$ cat src/rtl/debounced_input_pio_pkg.sv
// Shared constants and helpers for the debounced input PIO.
// Register map and debounce counter sizing.
package debounced_input_pio_pkg;

   localparam logic [1:0] ADDR_DATA     = 2'd0;
   localparam logic [1:0] ADDR_IRQMASK  = 2'd1;
   localparam logic [1:0] ADDR_EDGECAP  = 2'd2;
   localparam logic [1:0] ADDR_POLARITY = 2'd3;

   // Bits needed to hold 0..cycles; never narrower than one bit.
   function automatic int cnt_width(input int cycles);
      return (cycles < 1) ? 1 : $clog2(cycles + 1);
   endfunction

endpackage

$ cat src/rtl/debounced_input_pio_if.sv
// Avalon-MM slave bus bundle for the debounced input PIO.
interface debounced_input_pio_if #(parameter int WIDTH = 16);

   logic [1:0]       address;
   logic             chipselect;
   logic             write_n;
   logic [WIDTH-1:0] writedata;
   logic [WIDTH-1:0] readdata;

   modport master (
      output address, chipselect, write_n, writedata,
      input  readdata
   );

   modport slave (
      input  address, chipselect, write_n, writedata,
      output readdata
   );

endinterface

$ cat src/rtl/debounced_input_pio_debounce_bit.sv
// One input bit: synchroniser, debounce counter and stable/prev flops.
// Emits the debounced level plus single-cycle rise and fall pulses.
module debounce_bit
   import debounced_input_pio_pkg::*;
#(
   parameter int SYNC_STAGES     = 2,
   parameter int DEBOUNCE_CYCLES = 50000
)(
   input  logic clk,
   input  logic reset_n,
   input  logic din,
   output logic stable,
   output logic rise,
   output logic fall
);

   localparam int CW = cnt_width(DEBOUNCE_CYCLES);

   logic [SYNC_STAGES-1:0] sync_q;
   logic                   sync;
   logic                   prev;

   always_ff @(posedge clk or negedge reset_n) begin
      if (!reset_n) begin
         sync_q <= '0;
      end else begin
         sync_q <= {sync_q[SYNC_STAGES-2:0], din};
      end
   end

   assign sync = sync_q[SYNC_STAGES-1];

   generate
      if (DEBOUNCE_CYCLES == 0) begin : g_bypass
         always_ff @(posedge clk or negedge reset_n) begin
            if (!reset_n) begin
               stable <= 1'b0;
            end else begin
               stable <= sync;
            end
         end
      end else begin : g_count
         localparam logic [CW-1:0] TERM = CW'(DEBOUNCE_CYCLES - 1);
         logic [CW-1:0] cnt;

         // Any return to the stable level restarts the count, so glitches die here.
         always_ff @(posedge clk or negedge reset_n) begin
            if (!reset_n) begin
               cnt    <= '0;
               stable <= 1'b0;
            end else if (sync == stable) begin
               cnt <= '0;
            end else if (cnt == TERM) begin
               cnt    <= '0;
               stable <= sync;
            end else begin
               cnt <= cnt + CW'(1);
            end
         end
      end
   endgenerate

   always_ff @(posedge clk or negedge reset_n) begin
      if (!reset_n) begin
         prev <= 1'b0;
      end else begin
         prev <= stable;
      end
   end

   assign rise = stable & ~prev;
   assign fall = ~stable & prev;

endmodule

$ cat src/rtl/debounced_input_pio.sv
// Debounced switch/button input port with edge capture and maskable IRQ.
// Register file, edge capture, registered read mux and irq live here.
module debounced_input_pio
   import debounced_input_pio_pkg::*;
#(
   parameter int WIDTH           = 16,
   parameter int SYNC_STAGES     = 2,
   parameter int DEBOUNCE_CYCLES = 50000
)(
   input  logic                 clk,
   input  logic                 reset_n,
   debounced_input_pio_if.slave bus,
   input  logic [WIDTH-1:0]     in_port,
   output logic                 irq
);

   logic [WIDTH-1:0] data_stable;
   logic [WIDTH-1:0] edge_rise;
   logic [WIDTH-1:0] edge_fall;
   logic [WIDTH-1:0] edge_set;
   logic [WIDTH-1:0] edge_clr;
   logic [WIDTH-1:0] irq_mask;
   logic [WIDTH-1:0] polarity;
   logic [WIDTH-1:0] edge_cap;
   logic             wr_en;

   genvar i;
   generate
      for (i = 0; i < WIDTH; i++) begin : g_bit
         debounce_bit #(
            .SYNC_STAGES     (SYNC_STAGES),
            .DEBOUNCE_CYCLES (DEBOUNCE_CYCLES)
         ) u_db (
            .clk     (clk),
            .reset_n (reset_n),
            .din     (in_port[i]),
            .stable  (data_stable[i]),
            .rise    (edge_rise[i]),
            .fall    (edge_fall[i])
         );
      end
   endgenerate

   assign wr_en    = bus.chipselect & ~bus.write_n;
   assign edge_set = (edge_rise & ~polarity) | (edge_fall & polarity);
   assign edge_clr = (wr_en && (bus.address == ADDR_EDGECAP)) ? bus.writedata : '0;

   always_ff @(posedge clk or negedge reset_n) begin
      if (!reset_n) begin
         irq_mask <= '0;
         polarity <= '0;
      end else if (wr_en) begin
         if (bus.address == ADDR_IRQMASK)  irq_mask <= bus.writedata;
         if (bus.address == ADDR_POLARITY) polarity <= bus.writedata;
      end
   end

   // A fresh edge in the same cycle as its clear must not be lost, so set is ORed last.
   always_ff @(posedge clk or negedge reset_n) begin
      if (!reset_n) begin
         edge_cap <= '0;
      end else begin
         edge_cap <= (edge_cap & ~edge_clr) | edge_set;
      end
   end

   always_ff @(posedge clk or negedge reset_n) begin
      if (!reset_n) begin
         bus.readdata <= '0;
      end else begin
         case (bus.address)
            ADDR_DATA:     bus.readdata <= data_stable;
            ADDR_IRQMASK:  bus.readdata <= irq_mask;
            ADDR_EDGECAP:  bus.readdata <= edge_cap;
            ADDR_POLARITY: bus.readdata <= polarity;
         endcase
      end
   end

   assign irq = |(edge_cap & irq_mask);

endmodule

$ cat src/flat_wrapper.sv
// flat-port wrapper written by rule: the top's interface ports become plain ports
module debounced_input_pio_flat import debounced_input_pio_pkg::*;
#(
   parameter int WIDTH           = 16,
   parameter int SYNC_STAGES     = 2,
   parameter int DEBOUNCE_CYCLES = 50000
)
  (clk, reset_n, in_port, irq, bus_address, bus_chipselect, bus_write_n, bus_writedata, bus_readdata);
  debounced_input_pio_if #(.WIDTH(WIDTH)) bus_i ();
  input  logic clk;
  input  logic reset_n;
  input  logic [WIDTH-1:0] in_port;
  output logic irq;
  input wire logic [$bits(bus_i.address)-1:0] bus_address;
  input wire logic [$bits(bus_i.chipselect)-1:0] bus_chipselect;
  input wire logic [$bits(bus_i.write_n)-1:0] bus_write_n;
  input wire logic [$bits(bus_i.writedata)-1:0] bus_writedata;
  output wire logic [$bits(bus_i.readdata)-1:0] bus_readdata;
  assign bus_i.address = bus_address;
  assign bus_i.chipselect = bus_chipselect;
  assign bus_i.write_n = bus_write_n;
  assign bus_i.writedata = bus_writedata;
  assign bus_readdata = bus_i.readdata;
  debounced_input_pio #(.WIDTH(WIDTH), .SYNC_STAGES(SYNC_STAGES), .DEBOUNCE_CYCLES(DEBOUNCE_CYCLES)) u_core (.clk(clk), .reset_n(reset_n), .bus(bus_i), .in_port(in_port), .irq(irq));
endmodule
$ cat config.mk
export PLATFORM = ihp-sg13g2
export DESIGN_NAME = debounced_input_pio_flat
export DESIGN_NICKNAME = d
export VERILOG_FILES = /design/src/rtl/debounced_input_pio_pkg.sv /design/src/rtl/debounced_input_pio_if.sv /design/src/rtl/debounced_input_pio_debounce_bit.sv /design/src/rtl/debounced_input_pio.sv /design/src/flat_wrapper.sv
export SDC_FILE = /design/constraint.sdc
export NUM_CORES = 1
export LEC_CHECK = 0
export BUFFER_PORTS_ARGS = -buffer_cell sg13g2_buf_2
export CAP_MARGIN = 20
export CORE_MARGIN = 35
export CORE_UTILIZATION = 45
export CTS_CLUSTER_DIAMETER = 200
export CTS_CLUSTER_SIZE = 5
export DETAILED_ROUTE_END_ITERATION = 7
export GPL_ROUTABILITY_DRIVEN = 0
export HOLD_SLACK_MARGIN = 0.15
export SLEW_MARGIN = 40
export SYNTH_ARGS = -nofsm -noshare
export SYNTH_HDL_FRONTEND = slang
export SYNTH_SLANG_ARGS = --single-unit
$ cat constraint.sdc
create_clock -name clk -period 1.4 [get_ports clk]
set_input_delay 0.14 -clock clk [delete_from_list [all_inputs] [get_ports clk]]
set_output_delay 0.14 -clock clk [all_outputs]
set_load 0.01 [all_outputs]
$ cat ihp-sg13g2_excerpts/config.mk
# Some lines of ihp-sg13g2/config.mk
# A value set with ?= is a default, which the design's own settings replace.
export DONT_USE_CELLS += \
sg13g2_lgcp_1 \
sg13g2_sighold \
sg13g2_slgcp_1 \
sg13g2_dfrbp_2
export CORE_MARGIN ?= 17.5
export PLACE_DENSITY ?= 0.65
export MIN_ROUTING_LAYER    ?= Metal2
export MAX_ROUTING_LAYER    ?= Metal5
$ cat ihp-sg13g2_excerpts/tech.lef
# Some lines of ihp-sg13g2/lef/sg13g2_tech.lef
LAYER Metal1
  TYPE ROUTING ;
  DIRECTION HORIZONTAL ;
  PITCH 0.42 ;
  WIDTH 0.16 ;
END Metal1
LAYER Metal2
  TYPE ROUTING ;
  DIRECTION VERTICAL ;
  PITCH 0.48 ;
  WIDTH 0.20 ;
END Metal2
LAYER Metal3
  TYPE ROUTING ;
  DIRECTION HORIZONTAL ;
  PITCH 0.42 ;
  WIDTH 0.20 ;
END Metal3
LAYER Metal4
  TYPE ROUTING ;
  DIRECTION VERTICAL ;
  PITCH 0.48 ;
  WIDTH 0.20 ;
END Metal4
LAYER Metal5
  TYPE ROUTING ;
  DIRECTION HORIZONTAL ;
  PITCH 0.42 ;
  WIDTH 0.20 ;
END Metal5
# Some lines of ihp-sg13g2/lef/sg13g2_stdcell.lef
SITE CoreSite
  CLASS CORE ;
  SIZE 0.48 BY 3.78 ;
END CoreSite
$ cat ihp-sg13g2_excerpts/setRC.tcl
# Some lines of ihp-sg13g2/setRC.tcl
# Resistance in kohm and capacitance in pF, per um of wire. Final timing uses extracted values instead.
set_layer_rc -layer Metal2 -resistance 2.53519E-03 -capacitance 1.69121E-04
set_layer_rc -layer Metal3 -resistance 1.54329E-03 -capacitance 1.82832E-04
set_layer_rc -layer Metal4 -resistance 6.31424E-04 -capacitance 1.66454E-04
set_layer_rc -layer Metal5 -resistance 6.84051E-04 -capacitance 8.57431E-05
set_wire_rc -signal -resistance 2.07259E-03 -capacitance 1.73072E-04
set_wire_rc -clock -resistance 2.48603E-03 -capacitance 1.44812E-04
$ cat ihp-sg13g2_excerpts/cells.lib
/* An excerpt, not the whole library; the values are those that the flow read. It holds, for a
   selection of cell families, the type with the most total area after synthesis of run 1. Some
   cells of the worst setup path after layout of run 1 are included. Delay tables are given for some
   arcs of that path. Everything else is left out. */
/* ihp-sg13g2/lib/sg13g2_stdcell_typ_1p20V_25C.lib */
library (sg13g2_stdcell_typ_1p20V_25C) {
  delay_model : table_lookup;
  capacitive_load_unit (1,pf);
  leakage_power_unit : "1pW";
  time_unit : "1ns";
  voltage_unit : "1V";
  input_threshold_pct_fall : 50;
  input_threshold_pct_rise : 50;
  nom_temperature : 25;
  nom_voltage : 1.2;
  output_threshold_pct_fall : 50;
  output_threshold_pct_rise : 50;
  slew_lower_threshold_pct_fall : 20;
  slew_lower_threshold_pct_rise : 20;
  slew_upper_threshold_pct_fall : 80;
  slew_upper_threshold_pct_rise : 80;
  operating_conditions (sg13g2_stdcell_typ_1p20V_25C) {
    process : 1;
    temperature : 25;
    voltage : 1.2;
  }
  lu_table_template (TIMING_DELAY_7x7ds1) {
    variable_1 : input_net_transition;
    variable_2 : total_output_net_capacitance;
  }
  cell (sg13g2_buf_2) {
    area : 9.072;
    cell_leakage_power : 181.545;
    pin (X) {
      direction : "output";
      function : "A";
      max_capacitance : 0.6;
    }
    pin (A) {
      direction : "input";
      capacitance : 0.00261926;
    }
  }
  cell (sg13g2_dfrbpq_1) {
    area : 48.9888;
    cell_leakage_power : 510.516;
    pin (Q) {
      direction : "output";
      function : "IQ";
      max_capacitance : 0.3;
    }
    pin (CLK) {
      direction : "input";
      capacitance : 0.00276968;
    }
    pin (D) {
      direction : "input";
      capacitance : 0.00141962;
    }
    pin (RESET_B) {
      direction : "input";
      capacitance : 0.00508666;
    }
    ff (IQ,IQN) {
      clear : "RESET_B'";
      clocked_on : "CLK";
      next_state : "D";
    }
  }
  cell (sg13g2_dfrbpq_2) {
    area : 50.8032;
    pin (Q) {
      direction : "output";
      function : "IQ";
      max_capacitance : 0.6;
      timing () {
        related_pin : "CLK";
        timing_sense : non_unate;
        timing_type : rising_edge;
        cell_fall (TIMING_DELAY_7x7ds1) {
          index_1 ("0.0186, 0.0966, 0.174, 0.3294, 0.6408, 1.263, 2.5074");
          index_2 ("0.001, 0.0468, 0.078, 0.1296, 0.216, 0.36, 0.6");
          values ( \
            "0.166796, 0.229169, 0.264228, 0.321604, 0.417295, 0.576601, 0.841756", \
            "0.204373, 0.266674, 0.301771, 0.359087, 0.454836, 0.614001, 0.879566", \
            "0.229688, 0.291984, 0.327085, 0.384473, 0.480137, 0.639458, 0.904642", \
            "0.266348, 0.328652, 0.363775, 0.42114, 0.516847, 0.676008, 0.941281", \
            "0.317347, 0.379652, 0.414753, 0.472102, 0.567793, 0.727, 0.992259", \
            "0.386113, 0.448498, 0.483598, 0.540978, 0.636648, 0.795895, 1.06114", \
            "0.47277, 0.535037, 0.570129, 0.627507, 0.723248, 0.882508, 1.14765" \
          );
        }
      }
    }
    pin (CLK) {
      direction : "input";
      capacitance : 0.00277906;
    }
    pin (D) {
      direction : "input";
      capacitance : 0.00142328;
    }
    pin (RESET_B) {
      direction : "input";
      capacitance : 0.00513072;
    }
    ff (IQ,IQN) {
      clear : "RESET_B'";
      clocked_on : "CLK";
      next_state : "D";
    }
  }
  cell (sg13g2_nand4_1) {
    area : 10.8864;
    pin (Y) {
      direction : "output";
      function : "!(A*B*C*D)";
      max_capacitance : 0.3;
      timing () {
        related_pin : "A";
        timing_sense : negative_unate;
        timing_type : combinational;
        cell_fall (TIMING_DELAY_7x7ds1) {
          index_1 ("0.0186, 0.0966, 0.174, 0.3294, 0.6408, 1.263, 2.5074");
          index_2 ("0.001, 0.0234, 0.039, 0.0648, 0.108, 0.18, 0.3");
          values ( \
            "0.0571422, 0.23621, 0.358715, 0.560983, 0.899797, 1.46363, 2.40448", \
            "0.0832838, 0.269501, 0.392465, 0.595222, 0.934148, 1.49842, 2.43911", \
            "0.101703, 0.302745, 0.426483, 0.629321, 0.968394, 1.53301, 2.47339", \
            "0.128065, 0.362824, 0.492718, 0.69756, 1.03638, 1.60097, 2.54196", \
            "0.166688, 0.458366, 0.607765, 0.829731, 1.17673, 1.74079, 2.68016", \
            "0.222943, 0.598115, 0.783269, 1.04512, 1.43144, 2.02012, 2.9652", \
            "0.306275, 0.798252, 1.03454, 1.36326, 1.83016, 2.50546, 3.51282" \
          );
        }
      }
    }
    pin (A) {
      direction : "input";
      capacitance : 0.00287103;
    }
    pin (B) {
      direction : "input";
      capacitance : 0.00301034;
    }
    pin (C) {
      direction : "input";
      capacitance : 0.00302907;
    }
    pin (D) {
      direction : "input";
      capacitance : 0.00299934;
    }
  }
  cell (sg13g2_nor2_1) {
    area : 7.2576;
    cell_leakage_power : 82.9235;
    pin (Y) {
      direction : "output";
      function : "!(A+B)";
      max_capacitance : 0.3;
    }
    pin (A) {
      direction : "input";
      capacitance : 0.00304068;
    }
    pin (B) {
      direction : "input";
      capacitance : 0.00291906;
    }
  }
  cell (sg13g2_or2_1) {
    area : 9.072;
    pin (X) {
      direction : "output";
      function : "(A+B)";
      max_capacitance : 0.3;
      timing () {
        related_pin : "B";
        timing_sense : positive_unate;
        timing_type : combinational;
        cell_fall (TIMING_DELAY_7x7ds1) {
          index_1 ("0.0186, 0.0966, 0.174, 0.3294, 0.6408, 1.263, 2.5074");
          index_2 ("0.001, 0.0234, 0.039, 0.0648, 0.108, 0.18, 0.3");
          values ( \
            "0.0860163, 0.150795, 0.186651, 0.244755, 0.340859, 0.500857, 0.767174", \
            "0.117977, 0.183621, 0.219802, 0.277703, 0.373874, 0.533891, 0.800031", \
            "0.140645, 0.207804, 0.244218, 0.302437, 0.398807, 0.558768, 0.825166", \
            "0.173712, 0.24389, 0.280525, 0.338969, 0.435678, 0.595908, 0.862273", \
            "0.219241, 0.296161, 0.333912, 0.39195, 0.488291, 0.648049, 0.914875", \
            "0.278542, 0.368128, 0.406942, 0.465618, 0.561354, 0.720658, 0.987016", \
            "0.355177, 0.464747, 0.507278, 0.568846, 0.667107, 0.827075, 1.09223" \
          );
        }
      }
    }
    pin (A) {
      direction : "input";
      capacitance : 0.00246875;
    }
    pin (B) {
      direction : "input";
      capacitance : 0.00229712;
    }
  }
  cell (sg13g2_xnor2_1) {
    area : 14.5152;
    cell_leakage_power : 194.767;
    pin (Y) {
      direction : "output";
      function : "!(A^B)";
      max_capacitance : 0.3;
    }
    pin (A) {
      direction : "input";
      capacitance : 0.00562179;
    }
    pin (B) {
      direction : "input";
      capacitance : 0.00508831;
    }
  }
}
## Cells and area after synthesis of run 1, for the excerpt's cell types

Cells by type:

| cell type | count | total area (sq um) |
|---|---|---|
| dfrbpq_1 | 384 | 18,811.7 |
| xnor2_1 | 177 | 2,569.2 |
| nor2_1 | 302 | 2,191.8 |
| buf_2 | 100 | 907.2 |
| nand4_1 | 68 | 740.3 |
| or2_1 | 30 | 272.2 |
| other types (24) | 788 | 8,804.4 |
| total | 1,849 | 34,296.7 |

## Slew, load and delay along the final worst setup path of run 1

Loads are pin plus wire capacitance. Wire resistance can move a delay away from a plain table lookup.

- Kind: register to output
- Clock arrival at the launching flip-flop: 0.3977 ns

Arc by arc:

| cell type | pins | edge in and out | input wire delay (ns) | input transition (ns) | fanout | load (pF) | arc delay (ns) |
|---|---|---|---|---|---|---|---|
| dfrbpq_2 | CLK -> Q | rise -> fall | 0.0000 | 0.0207 | 3 | 0.0161 | 0.1884 |
| a22oi_1 | B1 -> Y | fall -> rise | 0.0002 | 0.0376 | 1 | 0.0195 | 0.1745 |
| nand4_1 | A -> Y | rise -> fall | 0.0006 | 0.1944 | 1 | 0.0030 | 0.1231 |
| or2_1 | B -> X | fall -> fall | 0.0000 | 0.0970 | 1 | 0.0143 | 0.1568 |
| buf_2 | A -> X | fall -> fall | 0.0004 | 0.0610 | 1 | 0.0164 | 0.1016 |

- Arrival time: 1.1437 ns
- Data required time: 1.2600 ns
- Setup slack: 0.1163 ns

==> flow_metrics.tcl, run 1 <==
set metrics [dict create \
    status "complete, but fails checks" \
    numCtsBuffers 94 \
    drv_fanout 1 \
    cts_tree "done" \
    crit_required_ns 1.26 \
    clock_skew_ns 0.00487 \
    clkSinkCount 384 \
    yosys_warnings 1 \
    hold_viol 0 \
    rsz0062_at_grt "true" \
    fin_ws_ns 0.116 \
    synth_xor_area_share_pct 10.6 \
    crit_fanout 3 \
    synth_seq_area_share_pct 54.8 \
    critPathArrivalTime_ns 1.14 \
    clock.fmax_mhz 779 \
    synth_fp_nets 1887 \
    finalCriticalPeriod_ns 1.28 \
    clk_latency_ns 0.40 \
    critPathLaunchType "flip-flop" \
    power_density_nw_per_um2 802 \
    drt_iter0_markers 522 \
    grt_start_max_net_pins 17 \
    synth-simple-area-share_pct 19.3 \
    die-area_um2 120000 \
    via_per_inst 6.25 \
    coreArea_um2 75100 \
    finalCritPeriodShare_pct 91.7 \
    wl_mm 48.6 \
    final_core_util_pct 50.9 \
    io_buffers 54 \
    power_mw 30.7 \
    drive_above_1_share_pct 9.74 \
    ios 55 \
    nWellTaps 0 \
    gr-total-overflow 0 \
    grt_pass1_wl_mm 78.9 \
    rows 72 \
    drc_errors 0 \
    layout.nets 1955 \
    first_global_vias 12500 \
    drtPass1Iterations 5 \
    yosys.area.top_type_share_pct 54.8 \
    wl_per_cell_um 25.3 \
    cts_buffer_depth 3 \
    drv_slew 0 \
    min_path_cells 0 \
    hp-class "flip-flop to flip-flop" \
    grtUsageTotal_pct 5.24 \
    htree_levels 4 \
    vias 12000 \
    hpwlAfterDp_mm 35.1 \
    synth_compound_area_share_pct 1.91 \
    cts-root-buf "buf_8" \
    reg2reg_depth 4 \
    chipWidth_um 346 \
    crit_type "flip-flop to primary output" \
    antenna_found_initial 0 \
    synth_area_leaders "dfrbpq_1, xnor2_1, nor2_1, xor2_1, buf_2" \
    final_antenna_net_count 0 \
    synth_top_area_cell "dfrbpq_1" \
    start_util_pct 45.7 \
    failed_checks "max-fanout violations" \
    maxCapViolCount 0 \
    peakVddDrop_v 0.0124 \
    setup_viol 0 \
    syn_area_um2 34300 \
    post-place-cells 1784 \
    synth_cells 1849 \
    yosysUniqueCellTypes 30 \
    synth_comb_area_leader "simple AND/OR/NAND/NOR gates" \
    clk_pin_slew_ns 0.02 \
    tightest_slew_ns 0.367 \
    fin_cells 1920 \
    leakagePower_nw 2590 \
    muxShareOfSynthArea_pct 4.32 \
    synth.avg_cell_area_um2 18.5 \
    area_delta_synth_final_pct 11.5 \
    slew-limit-headroom_pct 85.4 \
    dp_slack_ns 0.193 \
    endpoint_kind "primary output" \
    ys_ff_latch 384 \
    die_h_um 346 \
]
-- Yosys cell counts --
library cell and instances:
xor2_1 74, or4_1 19, a21oi_1 5, nand3b_1 1, xnor2_1 177, inv_1 71, and4_1 15, mux2_1 48
nand2b_1 14, nor3_1 44, o21ai_1 33, nand4_1 68, nand2_1 100, buf_2 100, a21o_1 4, and2_1 5
a22oi_1 24, or3_1 5, buf_1 100, dfrbpq_1 384, nor2_1 302, nor4_1 72, or2_1 30, and3_1 1
buf_4 35, nor2b_1 21, nor4_2 4, buf_8 23, nand3_1 54, mux4_1 16
-- routing by layer --
layer | wire length, um | global-route usage (%)
Metal2 | 27400 | 13.3
Metal4 | 786 | 0.0138
Metal5 | 0 | 0
Metal3 | 20400 | 8.16
-- state kept, by name, indices dropped and copies added (netlist names) --
register                       flops
u_core.bus.readdata               16
u_core.edge_cap                   16
u_core.g_bit.u_db.g_count.cnt    256
u_core.g_bit.u_db.prev            16
u_core.g_bit.u_db.stable          16
u_core.g_bit.u_db.sync_q          32
u_core.irq_mask                   16
u_core.polarity                   16
-- logic make-up after synthesis --
| group | after synthesis |
|---|---|
| compound gates | 66 |
| xor+xnor | 251 |
| buf+inv | 329 |
| flops | 384 |
| mux | 64 |
| simple gates | 755 |
-- final timing paths --
check / startpoint / slack [ns] / to
setup / recovery: u_core.irq_mask[2] / 0.12 / irq
hold / removal: u_core.g_bit[8].u_db.sync_q[0] / 0.19 / u_core.g_bit[8].u_db.sync_q[1]
setup reg to reg: u_core.g_bit[3].u_db.g_count.cnt[0] / 0.20 / u_core.g_bit[3].u_db.g_count.cnt[4]
hold reg to reg: u_core.g_bit[8].u_db.sync_q[0] / 0.19 / u_core.g_bit[8].u_db.sync_q[1]
max in group asynchronous: reset_n / 0.35 / u_core.g_bit[4].u_db.g_count.cnt[11]
min in group asynchronous: reset_n / 0.50 / u_core.g_bit[12].u_db.g_count.cnt[8]
-- layout make-up --
cell class | count | area [um2]
Timing Repair Buffer | 230 | 2230
Multi-Input combinational cell | 1136 | 12400
Clock inverter | 1 | 5.44
Inverter | 71 | 386
Clock buffer | 97 | 4380
Antenna cell | 1 | 5.44
Sequential cell | 384 | 18800
Fill cell | 3954 | 36900
-- power by group --
| group | internal (mW) | switching (mW) | total, mW |
|---|---|---|---|
| sequential | 15.5 | 0.289 | 15.8 |
| combinational | 0.519 | 0.507 | 1.03 |
| clock | 9.97 | 3.88 | 13.9 |
| total | 26.0 | 4.68 | 30.7 |
-- cell usage in the layout, fill, tap and decap left out, drive strengths merged --
master       synthesis  layout
or3                  5       5
buf                258     291
and2                 5       5
and4                15      15
nand2b              14      14
nand2              100     100
nand3               54      54
or4                 19      19
nor3                44      44
nor2b               21      21
nand4               68      68
antennanp            0       1
mux4                16      16
dfrbpq             384     384
a21o                 4       4
dlygate4sd3          0      36
or2                 30      30
a21oi                5       5
xnor2              177     177
o21ai               33      33
a22oi               24      24
and3                 1       1
xor2                74      74
nor4                76      76
mux2                48      48
nand3b               1       1
inv                 71      72
nor2               302     302
-- critical path, stage by stage (launching register included) --
cell      delay (ns)
dfrbpq_2        0.19
a22oi_1         0.17
nand4_1         0.12
or2_1           0.16
buf_2           0.10
-- repair_timing --
item	4_1_cts	5_1_grt
setup buffers	0	1
endpoints found under the setup margin	0	1
hold endpoints to repair	70	0
resized for setup	0	4
hold buffers	36	0
-- through the flow --
| stage | area (um2) | hold WS [ns] | TNS (ns) |
|---|---|---|---|
| 2_1_floorplan | 34300 | 0.172 | 0 |
| 3_3_place_gp | 33200 | 0.184 | 0 |
| 3_5_place_dp | 33300 | 0.184 | 0 |
| 4_1_cts | 38200 | 0.161 | 0 |
| 5_1_grt | 38200 | 0.162 | -0.000711 |
| 6_report | 38200 | 0.190 | 0 |
(Power assumes the default switching activity.)
==> run 2: changes to the inputs <==
Settings changed: GPL_TIMING_DRIVEN set to 0.
==> run 2 against run 1 <==
Net effect:
- the flow still finishes with violations (max-fanout violations)
- utilization rose by 3.1 points
- sequential share of layout area fell by 2.8 points
- cell area rose by 6.1%
- cell count rose by 12%
- non-clock buffer count rose by 228
- register-to-register slack got worse by 0.05 ns
- die area did not move
- clock power barely moved
- flip-flop and latch count did not move
- largest cell class unchanged
- highest routed layer unchanged
==> flow_metrics.tcl, run 2 (synthesis gave the netlist of run 1 again) <==
set metrics [dict create \
    status "complete, but fails checks" \
    failed_checks "max-fanout violations" \
    cts_buffer_depth 3 \
    final_antenna_net_count 0 \
    top_regs "u_core.g_bit.u_db.g_count.cnt x256, u_core.g_bit.u_db.sync_q x32" \
    drv_fanout 1 \
    vias 12800 \
    layout.nets 2183 \
    drc_errors 0 \
    regMostFlops "u_core.g_bit.u_db.g_count.cnt" \
    critPathArrivalTime_ns 1.14 \
    clock.fmax_mhz 778 \
    final_common_cell "dfrbpq_1" \
    clk_pin_slew_ns 0.02 \
    gr-total-overflow 0 \
    crit_fanout 3 \
    clkSinkCount 384 \
    post-place-cells 2011 \
    area_delta_synth_final_pct 18.3 \
    die_h_um 346 \
    slew-limit-headroom_pct 81.8 \
    finalCritPeriodShare_pct 91.8 \
    via_per_inst 5.95 \
    die-area_um2 120000 \
    drt_iter0_markers 577 \
    clock_skew_ns 0.00847 \
    hold_viol 0 \
    rsz0062_at_grt "false" \
    ios 55 \
    peakVddDrop_v 0.0121 \
    fillers 3911 \
    wl_per_cell_um 24.3 \
    leakagePower_nw 2470 \
    crit_required_ns 1.26 \
    grt_start_max_net_pins 17 \
    postCtsSetupBuffers 0 \
    crit_type "flip-flop to primary output" \
    antenna_found_initial 0 \
    drtPass1Iterations 4 \
    hp-class "input pin to flip-flop" \
    power_density_nw_per_um2 760 \
    maxCapViolCount 0 \
    critPathLaunchType "flip-flop" \
    grtUsageTotal_pct 5.65 \
    tightest_slew_ns 0.456 \
    drv_slew 0 \
    nWellTaps 0 \
    grt_pass1_wl_mm 84.9 \
    htree_levels 4 \
    start_util_pct 45.7 \
    clk_latency_ns 0.41 \
    endpoint_kind "primary output" \
    numCtsBuffers 94 \
    first_global_vias 13400 \
    dpl_cell_area_um2 35600 \
    cts-root-buf "buf_8" \
    io_buffers 52 \
    largest_reg_flops 256 \
    cts_tree "done" \
    fin_cells 2148 \
    final_cell_mix "dfrbpq_1, nor2_1, buf_1" \
    rows 72 \
    fin_area_um2 40600 \
    hpwlAfterDp_mm 38.1 \
    wl_mm 52.2 \
    drive_above_1_share_pct 14.6 \
    finalCriticalPeriod_ns 1.28 \
    chipWidth_um 346 \
    power_mw 30.8 \
    coreArea_um2 75100 \
    setup_viol 0 \
]
## run 2: changes by cell type in the layout (fill, tap and decap cells not counted)
cell	change
dfrbpq_2	-2
buf_8	+17
dlygate4sd3_1	+2
buf_4	+35
dfrbpq_1	+2
buf_2	+76
buf_1	+98
## run 2: layer usage
metal   wire length [um]  global-route usage [%]  up-vias
Metal3             21900                    8.71       98
Metal1                 -                       -     6940
Metal4               410                       0        0
Metal5                 0                       0        -
Metal2             29900                    14.4     5748
## run 2: area by class of cell
class / instances / area, um2 / area share (%)
clock inverter: 1 / 5.44 / 0.0134
sequential: 384 / 18800 / 46.4
antenna: 1 / 5.44 / 0.0134
multi-input combinational: 1136 / 12400 / 30.6
inverter: 71 / 386 / 0.952
timing repair buffer: 200 / 1890 / 4.66
clock buffer: 97 / 4380 / 10.8
buffer: 258 / 2680 / 6.61
## run 2: final timing paths
path	cells after the start	startpoint	slack, ns	end
setup / recovery	4	u_core.edge_cap[2]	0.12	irq
min in group asynchronous	3	reset_n	0.37	u_core.g_bit[14].u_db.g_count.cnt[3]
setup reg to reg	8	u_core.g_bit[4].u_db.g_count.cnt[0]	0.15	u_core.g_bit[4].u_db.g_count.cnt[11]
hold / removal	6	bus_write_n	0.19	u_core.irq_mask[2]
max in group asynchronous	6	reset_n	0.29	u_core.edge_cap[12]
hold reg to reg	0	u_core.g_bit[7].u_db.sync_q[0]	0.19	u_core.g_bit[7].u_db.sync_q[1]
## run 2: what timing repair did
item                                    4_1_cts  5_1_grt
hold buffers                                 36        2
resized for setup                             0        2
hold endpoints to repair                     66        2
endpoints found under the setup margin        0        1
## run 2: critical path: stages (launching register included)
cell and delay, ns:
dfrbpq_1 0.19, a22oi_1 0.14, nand4_1 0.14, or2_1 0.16, buf_2 0.10
## run 2: stage by stage
step	util [%]	TNS (ns)	hold WS, ns	setup slack (ns)
2_1_floorplan	-	0	0.172	0.386
3_3_place_gp	46.3	-1372.56	0.186	-3.77
3_5_place_dp	47.4	-12.41	0.186	-0.260
4_1_cts	54.0	0	0.151	0.0315
5_1_grt	54.0	0	0.153	0.00116
6_report	54.0	0	0.187	0.115
## run 2: report_power, final
group / switching, mW / internal [mW]
logic: 0.601 / 0.653
clock network: 3.89 / 9.98
registers: 0.235 / 15.5
==> run 3: changes to the inputs <==
Clock period 1.4 ns to 1.6 ns, I/O delays scaled along.
==> run 3 against run 2 <==
Net effect:
- the run still ends with max-fanout violations unresolved
- register-to-register slack gained 0.20 ns
- sequential power is 12% lower
- count of clock-buffer cells in the layout unchanged
- utilization decreased by 0.068 points
- clock power fell by 13%
- critical path depth increased by 4
- sequential share of layout area about the same
- largest power group unchanged
==> flow_metrics.tcl, run 3 (synthesis gave the netlist of run 1 again) <==
set metrics [dict create \
    status "complete, but fails checks" \
    failed_checks "max-fanout violations" \
    power_density_nw_per_um2 666 \
    clk_latency_ns 0.41 \
    layout.nets 2180 \
    clock.fmax_mhz 691 \
    final_common_cell "dfrbpq_1" \
    cts-root-buf "buf_8" \
    slew-limit-headroom_pct 81.6 \
    peakVddDrop_v 0.0106 \
    ios 55 \
    wl_mm 52.2 \
    crit_type "input pin to flip-flop" \
    largest_reg_flops 256 \
    die_h_um 346 \
    hp-class "flip-flop to flip-flop" \
    antenna_found_initial 0 \
    first_global_vias 13400 \
    start_util_pct 45.7 \
    gr-total-overflow 0 \
    r2r_slack_ns 0.35 \
    io_buffers 52 \
    die-area_um2 120000 \
    grt_pass1_wl_mm 84.8 \
    drive_above_1_share_pct 14.6 \
    rsz0062_at_grt "false" \
    power_mw 27.0 \
    chipWidth_um 346 \
    dpl_cell_area_um2 35600 \
    top_regs "u_core.g_bit.u_db.g_count.cnt x256, u_core.g_bit.u_db.sync_q x32" \
    drv_slew 0 \
    drtPass1Iterations 5 \
    ff_latch_area_um2 18800 \
    clkSinkCount 384 \
    nWellTaps 0 \
    fin_area_um2 40500 \
    finalCriticalPeriod_ns 1.45 \
    cts_tree "done" \
    clk_pin_slew_ns 0.02 \
    regMostFlops "u_core.g_bit.u_db.g_count.cnt" \
    grtUsageTotal_pct 5.65 \
    final_core_util_pct 54.0 \
    min_path_cells 0 \
    critPathLaunchType "input pin" \
    hold_viol 0 \
    htree_levels 4 \
    maxCapViolCount 0 \
    critPathArrivalTime_ns 1.73 \
    leakagePower_nw 2470 \
    coreArea_um2 75100 \
    clock_skew_ns 0.00809 \
    multi_input_area_um2 12400 \
    rows 72 \
    crit_fanout 8 \
    final_cell_mix "dfrbpq_1, nor2_1, buf_1" \
    wl_per_cell_um 24.3 \
    vias 12800 \
    endpoint_kind "flip-flop" \
    setup_viol 0 \
    hpwlAfterDp_mm 38.1 \
    final_antenna_net_count 0 \
    crit_required_ns 1.88 \
    whs_ns 0.191 \
    finalCritPeriodShare_pct 90.5 \
    drt_iter0_markers 552 \
    drc_errors 0 \
    fillers 3910 \
    area_delta_synth_final_pct 18.2 \
    cts_buffer_depth 3 \
    drv_fanout 1 \
    postCtsSetupBuffers 0 \
    reg2reg_depth 8 \
    via_per_inst 5.95 \
    tightest_slew_ns 0.460 \
    numCtsBuffers 94 \
    grt_start_max_net_pins 17 \
]
-- run 3: what timing repair did --
| item | in CTS | in global routing |
|---|---|---|
| resized for setup | 0 | 1 |
| endpoints found under the setup margin | 0 | 8 |
| hold buffers | 35 | 0 |
| endpoints found under the hold margin | 66 | 0 |
-- run 3: layout make-up --
| type | count | area share (%) |
|---|---|---|
| flip-flops and latches | 384 | 46.4 |
| multi-input cells | 1136 | 30.6 |
| clock buffers | 97 | 10.8 |
| plain buffers | 258 | 6.62 |
| repair buffers | 197 | 4.55 |
| inverters | 71 | 0.954 |
| clock inverters | 1 | 0.0134 |
| diodes | 1 | 0.0134 |
-- run 3: final timing paths --
| check | to | start |
|---|---|---|
| setup reg to reg | u_core.g_bit[4].u_db.g_count.cnt[11] | u_core.g_bit[4].u_db.g_count.cnt[0] |
| hold / removal | u_core.g_bit[7].u_db.sync_q[1] | u_core.g_bit[7].u_db.sync_q[0] |
| max in group asynchronous | u_core.edge_cap[12] | reset_n |
| hold reg to reg | u_core.g_bit[7].u_db.sync_q[1] | u_core.g_bit[7].u_db.sync_q[0] |
| setup / recovery | u_core.polarity[8] | bus_address[1] |
| min in group asynchronous | u_core.g_bit[14].u_db.g_count.cnt[3] | reset_n |
-- run 3: through the flow --
step	TNS, ns	std cells	worst slack (ns)
2_1_floorplan	0	1849	0.586
3_3_place_gp	-1303.44	1901	-3.59
3_5_place_dp	-0.703	2011	-0.0799
4_1_cts	0	2144	0.0273
5_1_grt	0	2144	0.0955
6_report	0	2145	0.153
-- run 3: power by group --
part           switching [mW]  total (mW)  internal (mW)
Combinational           0.523        1.09          0.567
Clock                    3.40        12.1           8.73
Sequential              0.206        13.8           13.5
Total                    4.13        27.0           22.8
-- run 3: layer usage --
layer   track usage (%)  routed length (um)  vias up
Metal1                -                   -     6934
Metal2             14.4               29800     5733
Metal3             8.70               21900       99
Metal4           0.0242                 506        0
Metal5                0                   0        -
-- run 3: worst max-delay path, stage by stage --
cell	delay [ns]
dlygate4sd3_1	0.35
buf_2	0.10
buf_1	0.23
and3_1	0.18
buf_2	0.16
buf_4	0.15
buf_2	0.19
mux2_1	0.20
